## src/rtl/clock_div_pkg.sv

```systemverilog
// Shared constants for the programmable clock divider.
// Imported by the channel and the multi-channel top.
package clock_div_pkg;

  localparam int CLKDIV_MIN_RATIO = 2;
  localparam int CLKDIV_W         = 8;

endpackage

```

## src/rtl/clock_div_chan.sv

```systemverilog
// One divider channel: ratio and enable are sampled only at idle
// or at the period boundary, so the output never glitches.
module clock_div_chan
  import clock_div_pkg::*;
#(
  parameter int W = CLKDIV_W
) (
  input  logic         in_clk,
  input  logic         rst_n,
  input  logic         en,
  input  logic [W-1:0] div_val,
  output logic         out_clk,
  output logic         tick,
  output logic         running
);

  logic [W-1:0] cnt;
  logic [W-1:0] r_act;
  logic [W-1:0] cnt_nxt;
  logic [W-1:0] r_last;
  logic [W-1:0] r_half;
  logic         startable;
  logic         at_bnd;

  assign startable = en && (div_val >= W'(CLKDIV_MIN_RATIO));
  assign cnt_nxt   = cnt + W'(1);
  assign r_last    = r_act - W'(1);
  assign r_half    = r_act >> 1;
  assign at_bnd    = (cnt == r_last);

  always_ff @(posedge in_clk or negedge rst_n) begin
    if (!rst_n) begin
      cnt     <= '0;
      r_act   <= '0;
      running <= 1'b0;
      out_clk <= 1'b0;
      tick    <= 1'b0;
    end else begin
      unique case (1'b1)
        !running: begin
          cnt <= '0;
          if (startable) begin
            r_act   <= div_val;
            running <= 1'b1;
            out_clk <= 1'b1;
            tick    <= 1'b1;
          end else begin
            out_clk <= 1'b0;
            tick    <= 1'b0;
          end
        end
        running && !at_bnd: begin
          cnt     <= cnt_nxt;
          out_clk <= (cnt_nxt < r_half);
          tick    <= 1'b0;
        end
        running && at_bnd: begin
          cnt <= '0;
          if (startable) begin
            r_act   <= div_val;
            out_clk <= 1'b1;
            tick    <= 1'b1;
          end else begin
            running <= 1'b0;
            out_clk <= 1'b0;
            tick    <= 1'b0;
          end
        end
        default: begin
          cnt     <= '0;
          running <= 1'b0;
          out_clk <= 1'b0;
          tick    <= 1'b0;
        end
      endcase
    end
  end

endmodule

```

## src/rtl/clock_div_prog.sv

```systemverilog
// Multi-channel programmable clock divider: NUM_CH independent
// channels sharing only the source clock and reset.
module clock_div_prog
  import clock_div_pkg::*;
#(
  parameter int NUM_CH = 2,
  parameter int W      = CLKDIV_W
) (
  input  logic                in_clk,
  input  logic                rst_n,
  input  logic [NUM_CH-1:0]   en,
  input  logic [NUM_CH*W-1:0] div_val,
  output logic [NUM_CH-1:0]   out_clk,
  output logic [NUM_CH-1:0]   tick,
  output logic [NUM_CH-1:0]   running
);

  for (genvar c = 0; c < NUM_CH; c++) begin : g_ch
    clock_div_chan #(
      .W(W)
    ) u_chan (
      .in_clk (in_clk),
      .rst_n  (rst_n),
      .en     (en[c]),
      .div_val(div_val[c*W +: W]),
      .out_clk(out_clk[c]),
      .tick   (tick[c]),
      .running(running[c])
    );
  end

endmodule

```

## config.mk

```make
export PLATFORM = ihp-sg13g2
export DESIGN_NAME = clock_div_prog
export DESIGN_NICKNAME = d
export VERILOG_FILES = /design/src/rtl/clock_div_pkg.sv /design/src/rtl/clock_div_chan.sv /design/src/rtl/clock_div_prog.sv
export SDC_FILE = /design/constraint.sdc
export NUM_CORES = 1
export LEC_CHECK = 0
export BUFFER_PORTS_ARGS = -buffer_cell sg13g2_buf_4
export CORE_UTILIZATION = 35
export CTS_CLUSTER_SIZE = 8
export DETAILED_ROUTE_END_ITERATION = 10
export PLACE_DENSITY = 0.54
export REMOVE_ABC_BUFFERS = 1
export SKIP_LAST_GASP = 1
export SYNTH_ARGS = -nofsm -noshare
export SYNTH_HDL_FRONTEND = slang
export SYNTH_SLANG_ARGS = --single-unit
```

## constraint.sdc

```tcl
create_clock -name in_clk -period 2.5 [get_ports in_clk]
set_input_delay 0.25 -clock in_clk [delete_from_list [all_inputs] [get_ports in_clk]]
set_output_delay 0.25 -clock in_clk [all_outputs]
set_load 0.005 [all_outputs]
```

; Word-level counts from Yosys, hierarchy flattened
; Index checks and enable logic that the tools add are counted.
[word_totals]
word_cells = 58
inputBits = 20
reg_bits = 38
[classes]
n_lt_le_gt_ge = 4
n_reduce_logical = 14
n_bitwise = 2
add_sub_neg = 4
muxes = 20
eq_ne = 4
[ops]
columns = cell, n
row1 = two-way mux 8 bit, 6
row2 = case mux 8 bit (2 select lines), 2
row3 = adder 8 x 1 -> 8 bit (second input constant), 2
row4 = equality test 8 bit, 2
row5 = greater-or-equal comparator 8 x 2 -> 1 bit (second input constant), 2
row6 = less-than comparator 8 x 7 -> 1 bit, 2
row7 = subtractor 8 x 1 -> 8 bit (second input constant), 2
row8 = case mux 1 bit (3 select lines), 4
row9 = logical AND 1 bit, 6
row10 = two-way mux 1 bit, 6
row11 = zero test 1 bit, 4
row12 = inequality test 2 bit (second input constant), 2
row13 = case mux 1 bit (2 select lines), 2
row14 = AND reduction 2 bit, 2
row15 = nonzero test 2 bit, 2
row16 = NOT 1 bit, 2

; Longest topological paths before layout
; Gate-level depths: netlist of run 1.
[depth]
depth_word = 6
depth_mapped = 9
ltp_nobuf = 7

; Cells and area by module
; Synthesis of run 1 repeated with hierarchy kept, for this count alone.
[unflattened]
hier_cells = 254
hier_area_um2 = 4350.9
[modules_own_cells]
columns = mod, area_per_inst_um2, instances, cells_each, seq_area_each_um2
row1 = clock_div_chan, 2175.4, 2, 127, 930.8

; Worst setup path before layout of run 1
; Ideal clock, no wire load.
[synth_timing]
path_kind = register to register
startpoint = register g_ch[1].u_chan.cnt[2]
endpoint = register g_ch[1].u_chan.out_clk
path_stages_with_launch = 9
required_ns = 2.381
arrival_ns = 1.297
path_slack_ns = 1.084
setup_time_ns = 0.119
path_cell_list = dfrbpq_1 -> and4_1 -> buf_4 -> nand3_1 -> or3_1 -> o21ai_1 -> o21ai_1 -> or4_1 -> a21o_1
[synth_via]
elab_chain_cells = 4
[synth_lines]
columns = element, line
row1 = "start, declared", clock_div_chan.sv:17  ; logic [W-1:0] cnt;
row2 = "start signal, assigned", clock_div_chan.sv:53  ; cnt <= cnt_nxt;
row3 = "parallel branches: the longest is 3 deep, another holds adder 8 x 1 -> 8 bit", --
row4 = case mux 1 bit (3 select lines) (*), clock_div_chan.sv:39  ; unique case (1'b1)
row5 = "end signal, assigned", clock_div_chan.sv:54  ; out_clk <= (cnt_nxt < r_half);
row6 = "end, declared", clock_div_chan.sv:12  ; output logic out_clk,
; Every way passes the cells marked *.
; A chain may end at the register's enable or synchronous reset.

; Worst setup path in the final report of run 1
[layout_timing]
startpoint = register g_ch[0].u_chan.r_act[1]
endpoint = register g_ch[0].u_chan.r_act[2]
[layout_via]
elab_chain_cells = 4
[layout_lines]
columns = element, line
row1 = "start, declared", clock_div_chan.sv:18  ; logic [W-1:0] r_act;
row2 = "start signal, assigned", clock_div_chan.sv:43  ; r_act <= div_val;
row3 = "start signal, assigned", clock_div_chan.sv:60  ; r_act <= div_val;
row4 = subtractor 8 x 1 -> 8 bit (*), clock_div_chan.sv:27  ; assign r_last = r_act - W'(1);
row5 = equality test 8 bit (*), clock_div_chan.sv:29  ; assign at_bnd = (cnt == r_last);
row6 = logical AND 1 bit (*), clock_div_chan.sv:57  ; running && at_bnd: begin
row7 = case mux 8 bit (2 select lines) or nonzero test 2 bit (tied branches), --
; Mark *: on every way between the ends. The rest lies on a longest branch, timed or not.

==> impl_metrics.ini, run 1 <==
[synthesis]
synth_flop_cell = dfrbpq_1
synth_area_um2 = 4530
synth_top_cell_area_share_pct = 41.1
synthCells = 294
synth_most_common_cell = dfrbpq_1
ys_ff_latch = 38
synth.distinct_cells = 31
ys_warn_count = 1
netlist_top_cells_area = dfrbpq_1, mux2_1, o21ai_1, nor2_1, a21oi_1
syn_avg_cell_area_um2 = 15.4
yosys.area.top_type = dfrbpq_1
yosysSeqAreaShare_pct = 41.1
synthTopCellsByCount = dfrbpq_1, o21ai_1, nor2_1

[detailed_routing]
final_antenna_net_count = 0
drc = 0
viasPerCell = 6.22
vias = 2053
wl_per_cell_um = 23.7
drt-initial-drc-count = 129
wl_um = 7820
firstDrtPassIters = 4

[power]
p_total_mw = 1.96
cellLeakagePower_nw = 485
power_frac_clock_pct = 14.2
ir_drop_v = 0.00418
power.switching_mw = 0.536
p_seq_share_pct = 55.7
comb_power_share_pct = 30.0
p_int_mw = 1.42
p_sw_share_pct = 27.3
cellPowerDensity_nw_per_um2 = 396

[clock_network]
cts_tree = built
cts_sinks = 38
root_buffer = buf_4
clk_path_buf_depth = 2
clk_pin_slew_ns = 0.05
cts_setup_buffers = 0
numCtsBuffers = 9
cts_resized = 0
postCtsHoldBufs = 0
clock_latency_ns = 0.23
h-tree-depth = 3

[worst_setup_path]
r2r_slack_ns = 0.66
required_ns = 2.61
critical_path.startpoint_type = flip-flop
path_class = flip-flop to flip-flop
crit_path_max_fanout = 7
crit_path_end_kind = flip-flop
cp.arrival_ns = 1.95
r2r_cells = 8

[die]
initial_utilization_pct = 36.5
coreArea_um2 = 12400
rows = 29
fp.dieArea_um2 = 22100
tap_cells = 0
chipWidth_um = 149
ioPinCount = 26
die_h_um = 149

[run_status]
status = completed

[layout]
area_growth_pct = 9.46
layout.nets = 350
drive_gt1_share_pct = 10.9
fillerInstances = 805
antennaDiodeCount = 0
stdcell_count = 330
final_core_util_pct = 39.9

[sta]
drv_fanout = 0
fin_worst_skew_ns = 0.00808
max_freq_mhz = 542
slew_violations = 0
relSlewSlack_pct = 82.5
whs_ns = 0.192
final.setup.tns_ns = 0
period_share_pct = 73.8
worstMarginPinSlew_ns = 0.439
fin_crit_ns = 1.84
rsz0062_at_grt = no
hold_viol = 0
setup_viol = 0

[run]
maxCapViolations = 0

[placement]
dp_cells = 319
gp_congestion = 0.485
numPortBuffers = 25
dp_hpwl_um = 6130

[grt]
grtUsageTotal_pct = 5.13
overflow = 0
first_global_vias = 2048
antenna_found_initial = 0
grt_pass1_wl_um = 12600
grt_max_degree = 9

[worst_hold_path]
holdCritPathClass = input port to flip-flop
whs_path_depth = 3
per-stage QoR:
step	setup WS, ns	cell area (µm²)
2_1_floorplan	0.795	4300
3_3_place_gp	0.702	4810
3_5_place_dp	0.640	4810
4_1_cts	0.634	4960
5_1_grt	0.468	4960
6_report	0.656	4960
flip-flops by register name (all words and copies together), names as in the netlist:
signal and cells:
g_ch.u_chan.out_clk 2, g_ch.u_chan.tick 2, g_ch.u_chan.cnt 16, g_ch.u_chan.running 2, g_ch.u_chan.r_act 16
kinds of logic (layout without fill, tap and decap cells):
logic type | count (synthesis) | in the layout | share of synthesized area, %
AO/OA/AOI/OAI | 60 | 60 | 13.1
multiplexers | 19 | 19 | 7.62
XOR/XNOR | 22 | 22 | 7.05
flip-flops | 38 | 38 | 41.1
AND/OR/NAND/NOR | 122 | 122 | 24.6
buffers and inverters | 33 | 69 | 6.49
path summary, 6_finish.rpt:
path / startpoint / endpoint
max: g_ch[0].u_chan.r_act[1]$_DFFE_PN0P_ / g_ch[0].u_chan.r_act[2]$_DFFE_PN0P_
min reg2reg: g_ch[0].u_chan.r_act[4]$_DFFE_PN0P_ / g_ch[0].u_chan.r_act[4]$_DFFE_PN0P_
max in group asynchronous: rst_n / g_ch[0].u_chan.r_act[2]$_DFFE_PN0P_
min: en[0] / g_ch[0].u_chan.running$_DFFE_PN0P_
min in group asynchronous: rst_n / g_ch[1].u_chan.r_act[6]$_DFFE_PN0P_
max reg2reg: g_ch[0].u_chan.r_act[1]$_DFFE_PN0P_ / g_ch[0].u_chan.r_act[2]$_DFFE_PN0P_
per-layer routing:
metal / track usage [%] / wire length, µm
Metal2: 12.7 / 4200
Metal3: 8.31 / 3470
Metal5: 0 / 0
Metal4: 0 / 151
cell type report:
type	count	area [µm²]	share of cell area, %
clock buffers	9	131	2.64
clock inverters	2	10.9	0.220
inverters	12	65.3	1.32
multi-input cells	223	2370	47.9
flip-flops and latches	38	1860	37.6
repair buffers	46	515	10.4
critical path, cell delays in order, from the launching register on:
cell and delay (ns):
dfrbpq_1 0.23, nor4_2 0.26, xnor2_1 0.14, a21o_1 0.13, a22oi_1 0.07, o21ai_1 0.28
nand2b_1 0.25, buf_1 0.20, mux2_1 0.16
cell usage in the layout (no fill, tap or decap):
| master | n |
|---|---|
| dfrbpq_1 | 38 |
| buf_4 | 34 |
| o21ai_1 | 28 |
| nor2_1 | 26 |
| buf_1 | 21 |
| mux2_1 | 19 |
| a21oi_1 | 18 |
| nand2_1 | 16 |
| inv_1 | 14 |
| nand3_1 | 13 |
| nand2b_1 | 13 |
| nor2b_1 | 12 |
| xnor2_1 | 11 |
| xor2_1 | 11 |
| nor3_1 | 9 |
| or2_1 | 7 |
| a22oi_1 | 6 |
| nor4_1 | 5 |
| a221oi_1 | 5 |
| nand3b_1 | 4 |
| and2_1 | 3 |
| nand4_1 | 3 |
| a21o_1 | 3 |
| or3_1 | 3 |
| or4_1 | 2 |
| and4_1 | 2 |
| and3_1 | 2 |
| nor4_2 | 1 |
| or2_2 | 1 |
power groups by stage:
stage / registers, mW / logic (mW) / clock network [mW]
floorplan: 1.10 / 0.413 / 0
global placement: 1.10 / 0.595 / 0
detailed placement: 1.10 / 0.591 / 0
CTS: 1.10 / 0.592 / 0.292
global route: 1.11 / 0.667 / 0.322
finish: 1.09 / 0.589 / 0.279
Note: power is estimated with default switching activity, not from simulation.
==> run 2, diff against run 1 <==
- clock period: 2.5 -> 1.8 ns (I/O delays scaled with it)
==> run 2 against run 1 <==
Register-to-register slack got worse by 0.44 ns. Fmax increased by 16%. Setup slack got worse by 0.44 ns. Critical path type unchanged. Critical path depth unchanged.
==> impl_metrics.ini, run 2 (synthesized netlist as in run 1, its figures left out) <==
[die]
die_h_um = 149
fp.dieArea_um2 = 22100
tap_cells = 0
ioPinCount = 26
rows = 29
initial_utilization_pct = 36.5
chipWidth_um = 149
coreArea_um2 = 12400

[detailed_routing]
final_antenna_net_count = 0
dr_wl_metal4_um = 98
wl_um = 7960
wl_per_cell_um = 23.8
vias = 2149
drt-initial-drc-count = 112
wl_metal3_um = 3460
wl_metal2_um = 4400
viasPerCell = 6.43
drc = 0
firstDrtPassIters = 4

[worst_hold_path]
min_to = g_ch[0].u_chan.running$_DFFE_PN0P_
holdCritPathClass = input port to flip-flop
whs_path_depth = 3
worstHoldStart = en[0]

[layout]
mostFrequentLayoutCells = dfrbpq_1, buf_4, o21ai_1
area_growth_pct = 10.3
layout.nets = 354
layout_commonest_cell = dfrbpq_1
reg_top3 = g_ch.u_chan.cnt (16), g_ch.u_chan.r_act (16)
antennaDiodeCount = 0
final_core_util_pct = 40.2
drive_gt1_share_pct = 11.7
stdcell_count = 334

[worst_setup_path]
r2r_slack_ns = 0.22
path_class = flip-flop to flip-flop
timing.rr.end = g_ch[1].u_chan.r_act[3]$_DFFE_PN0P_
critical_path.startpoint_type = flip-flop
r2r_cells = 8
cp.arrival_ns = 1.70
r2r_start = g_ch[1].u_chan.r_act[7]$_DFFE_PN0P_
required_ns = 1.91
crit_path_end_kind = flip-flop
crit_path_max_fanout = 8

[placement]
numPortBuffers = 25
gp_congestion = 0.490
dp_cells = 323
dp_hpwl_um = 6080

[grt]
grt_pass1_wl_um = 13000
grt_max_degree = 9
first_global_vias = 2137
antenna_found_initial = 0
overflow = 0
grtUsageTotal_pct = 5.22

[clock_network]
clock_latency_ns = 0.23
cts_setup_buffers = 0
cts_sinks = 38
clk_path_buf_depth = 2
root_buffer = buf_4
clk_pin_slew_ns = 0.05
numCtsBuffers = 9
h-tree-depth = 3
cts_tree = built

[sta]
fin_crit_ns = 1.58
setup_viol = 0
max_freq_mhz = 631
relSlewSlack_pct = 89.5
period_share_pct = 88.0
hold_viol = 0
slew_violations = 0
fin_worst_skew_ns = 0.00608
rsz0062_at_grt = no
drv_fanout = 0
final.setup.tns_ns = 0
worstMarginPinSlew_ns = 0.263

[power]
p_seq_share_pct = 55.6
ir_drop_v = 0.00646
p_int_mw = 1.99
power_frac_clock_pct = 14.3
power.switching_mw = 0.763
p_sw_share_pct = 27.7
p_total_mw = 2.75
comb_power_share_pct = 30.1
cellPowerDensity_nw_per_um2 = 551
cellLeakagePower_nw = 485

[run]
maxCapViolations = 0

[run_status]
status = completed
run 2: final cells by class:
cell class	count	area [µm²]
Inverter	12	65.3
Fill cell	793	7420
Clock buffer	9	131
Clock inverter	2	10.9
Sequential cell	38	1860
Timing Repair Buffer	50	548
Multi-Input combinational cell	223	2380
run 2: worst max-delay path by stage:
| stage | start | to |
|---|---|---|
| final | g_ch[1].u_chan.r_act[7]$_DFFE_PN0P_ | g_ch[1].u_chan.r_act[3]$_DFFE_PN0P_ |
| after global routing | g_ch[1].u_chan.r_act[1]$_DFFE_PN0P_ | g_ch[1].u_chan.cnt[3]$_DFF_PN0_ |
| after CTS | g_ch[1].u_chan.r_act[7]$_DFFE_PN0P_ | g_ch[1].u_chan.r_act[3]$_DFFE_PN0P_ |
| after detailed placement | g_ch[1].u_chan.r_act[7]$_DFFE_PN0P_ | g_ch[1].u_chan.r_act[0]$_DFFE_PN0P_ |
| after global placement | g_ch[1].u_chan.r_act[1]$_DFFE_PN0P_ | g_ch[1].u_chan.r_act[1]$_DFFE_PN0P_ |
| after floorplan | g_ch[0].u_chan.r_act[1]$_DFFE_PN0P_ | g_ch[0].u_chan.r_act[6]$_DFFE_PN0P_ |
run 2: layer usage:
layer	share of wire, %	vias to the layer above	track usage, %
Metal1	-	1131	-
Metal2	55	991	13.3
Metal3	44	27	8.09
Metal4	1.2	0	0.0208
Metal5	0	-	0
run 2: worst max-delay path: stages (launching register included):
cell and delay [ns]:
dfrbpq_1 0.24, xnor2_1 0.26, nand3_1 0.14, a21oi_1 0.11
nor4_1 0.06, nand3b_1 0.16, a21oi_2 0.15, buf_2 0.16
mux2_1 0.18
run 2: repair_timing:
action,CTS,global route
resized for setup,0,1
setup endpoints to repair,0,3
hold buffers,0,0
run 2: power by group through the flow:
stage                     logic, mW  clock network [mW]  registers, mW
after floorplan               0.574                   0           1.53
after global placement        0.822                   0           1.55
after detailed placement      0.829                   0           1.55
after CTS                     0.828               0.407           1.53
after global routing          0.928               0.440           1.56
final                         0.829               0.392           1.53
run 2: through the flow:
step / area [µm²] / hold WS (ns) / worst slack (ns)
3_5_place_dp: 4850 / 0.320 / 0.175
5_1_grt: 4990 / 0.110 / 0.0657
2_1_floorplan: 4300 / 0.277 / 0.0951
4_1_cts: 4990 / 0.110 / 0.151
3_3_place_gp: 4850 / 0.320 / 0.224
6_report: 4990 / 0.120 / 0.216
==> run 3, diff against run 2 <==
- CORE_MARGIN: default -> 22
==> run 3 against run 2 <==
Die area up 12%. Critical path depth did not move. Via count is 4.5% lower. Clock power down 2%. Setup slack got worse by 0.079 ns. Count of clock-buffer cells in the layout unchanged. Wire length grew 0.59%. Critical path type unchanged.
==> impl_metrics.ini, run 3 (synthesized netlist as in run 1, its figures left out) <==
[power]
ir_drop_v = 0.00372
cellPowerDensity_nw_per_um2 = 549
p_seq_share_pct = 56.1
p_sw_share_pct = 27.4
p_total_mw = 2.74
cellLeakagePower_nw = 487
power.switching_mw = 0.752
p_int_mw = 1.99
power_frac_clock_pct = 14.0
comb_power_share_pct = 29.9

[worst_setup_path]
max_stage_delay_ns = 0.25
worst-path-buf-inv = 1
r2r_slack_ns = 0.14
path_common_cell = a21oi_1
r2r_cells = 8
required_ns = 1.91
cp_top_family = simple AND/OR/NAND/NOR gates
timing.rr.end = g_ch[1].u_chan.r_act[3]$_DFFE_PN0P_
critical_path.startpoint_type = flip-flop
r2r_start = g_ch[1].u_chan.r_act[7]$_DFFE_PN0P_
cp.arrival_ns = 1.77
crit_path_end_kind = flip-flop
path_class = flip-flop to flip-flop
crit_path_max_fanout = 8
worstPathCellList = xnor2_1 > nand3_1 > a21oi_1 > nor4_1 > nand3b_1 > a21oi_1 > buf_2 > mux2_1
crit_slowest_cell = xnor2_1

[layout]
area_growth_pct = 10.2
drive_gt1_share_pct = 11.4
reg_top3 = g_ch.u_chan.cnt (16), g_ch.u_chan.r_act (16)
fillerInstances = 784
antennaDiodeCount = 0
layout_commonest_cell = dfrbpq_1
mostFrequentLayoutCells = dfrbpq_1, buf_4, o21ai_1
layout.nets = 354

[clock_network]
cts_tree = built
cts_sinks = 38
h-tree-depth = 3
clk_path_buf_depth = 2
cts_resized = 0
clock_latency_ns = 0.22
numCtsBuffers = 9
clk_pin_slew_ns = 0.04
postCtsHoldBufs = 0
root_buffer = buf_4
cts_setup_buffers = 0

[sta]
period_share_pct = 92.4
fin_worst_skew_ns = 0.00409
worstMarginPinSlew_ns = 0.255
max_freq_mhz = 601
relSlewSlack_pct = 89.8
setup_viol = 0
drv_fanout = 0
slew_violations = 0
rsz0062_at_grt = no
hold_viol = 0
fin_crit_ns = 1.66
final.setup.tns_ns = 0

[detailed_routing]
final_antenna_net_count = 0
wl_metal2_um = 4480
viasPerCell = 6.15
wl_per_cell_um = 24.0
vias = 2053
wl_um = 8010
wl_metal3_um = 3410
drc = 0
dr_wl_metal4_um = 114
drt-initial-drc-count = 135
firstDrtPassIters = 4

[worst_hold_path]
whs_path_depth = 3
worstHoldStart = en[0]
holdCritPathClass = input port to flip-flop
min_to = g_ch[0].u_chan.running$_DFFE_PN0P_

[die]
rows = 29
die_h_um = 158
initial_utilization_pct = 36.5
tap_cells = 0
chipWidth_um = 158
ioPinCount = 26
fp.dieArea_um2 = 24900
coreArea_um2 = 12400

[run_status]
status = completed

[grt]
overflow = 0
grt_pass1_wl_um = 12800
grt_max_degree = 9
antenna_found_initial = 0
first_global_vias = 2064
grtUsageTotal_pct = 4.63

[run]
maxCapViolations = 0

[placement]
numPortBuffers = 25
dp_hpwl_um = 6310
gp_congestion = 0.488
run 3: cell count changes in the layout (fill, tap and decap cells not counted):
| cell | change |
|---|---|
| a21oi_1 | +1 |
| a21oi_2 | -1 |
run 3: power groups by stage:
stage / Sequential (mW) / Combinational [mW] / Clock (mW)
after floorplan: 1.53 / 0.574 / 0
after global placement: 1.55 / 0.818 / 0
after detailed placement: 1.55 / 0.813 / 0
after CTS: 1.54 / 0.818 / 0.402
after global routing: 1.56 / 0.912 / 0.437
final: 1.54 / 0.819 / 0.383
run 3: layer usage:
metal | share of wire [%] | GRT usage, %
Metal2 | 56 | 11.8
Metal3 | 43 | 7.25
Metal4 | 1.4 | 0
Metal5 | 0 | 0
run 3: worst reg2reg max path, stage delays in order, from the launching register on:
cell and delay [ns]:
dfrbpq_1 0.23, xnor2_1 0.25, nand3_1 0.14, a21oi_1 0.11, nor4_1 0.07, nand3b_1 0.15
a21oi_1 0.22, buf_2 0.19, mux2_1 0.18
run 3: worst max path at each step:
stage / start / to / slack, ns / cells past startpoint
finish: g_ch[1].u_chan.r_act[7]$_DFFE_PN0P_ / g_ch[1].u_chan.r_act[3]$_DFFE_PN0P_ / 0.14 / 8
global route: g_ch[1].u_chan.r_act[7]$_DFFE_PN0P_ / g_ch[1].u_chan.r_act[2]$_DFFE_PN0P_ / 0.008 / 8
CTS: g_ch[1].u_chan.r_act[7]$_DFFE_PN0P_ / g_ch[1].u_chan.r_act[3]$_DFFE_PN0P_ / 0.14 / 8
detailed placement: g_ch[1].u_chan.r_act[7]$_DFFE_PN0P_ / g_ch[1].u_chan.r_act[1]$_DFFE_PN0P_ / 0.18 / 8
global placement: g_ch[1].u_chan.r_act[1]$_DFFE_PN0P_ / g_ch[1].u_chan.r_act[0]$_DFFE_PN0P_ / 0.22 / 8
floorplan: g_ch[0].u_chan.r_act[1]$_DFFE_PN0P_ / g_ch[0].u_chan.r_act[6]$_DFFE_PN0P_ / 0.1 / 7
run 3: metrics by stage:
| step | hold slack [ns] | worst slack (ns) | utilization [%] | std cells | cell area, µm² |
|---|---|---|---|---|---|
| after floorplan | 0.277 | 0.0951 | - | 273 | 4300 |
| after global placement | 0.332 | 0.221 | 39.0 | 323 | 4850 |
| after detailed placement | 0.337 | 0.179 | 39.0 | 323 | 4850 |
| after CTS | 0.114 | 0.138 | 40.2 | 334 | 4990 |
| after global routing | 0.102 | 0.00827 | 40.2 | 334 | 4990 |
| final | 0.127 | 0.137 | 40.2 | 334 | 4990 |
run 3: layout make-up:
| cell class | instances | area [µm²] | area share, % |
|---|---|---|---|
| Clock buffer | 9 | 131 | 2.62 |
| Inverter | 12 | 65.3 | 1.31 |
| Sequential cell | 38 | 1860 | 37.3 |
| Multi-Input combinational cell | 223 | 2370 | 47.5 |
| Clock inverter | 2 | 10.9 | 0.218 |
| Timing Repair Buffer | 50 | 548 | 11.0 |
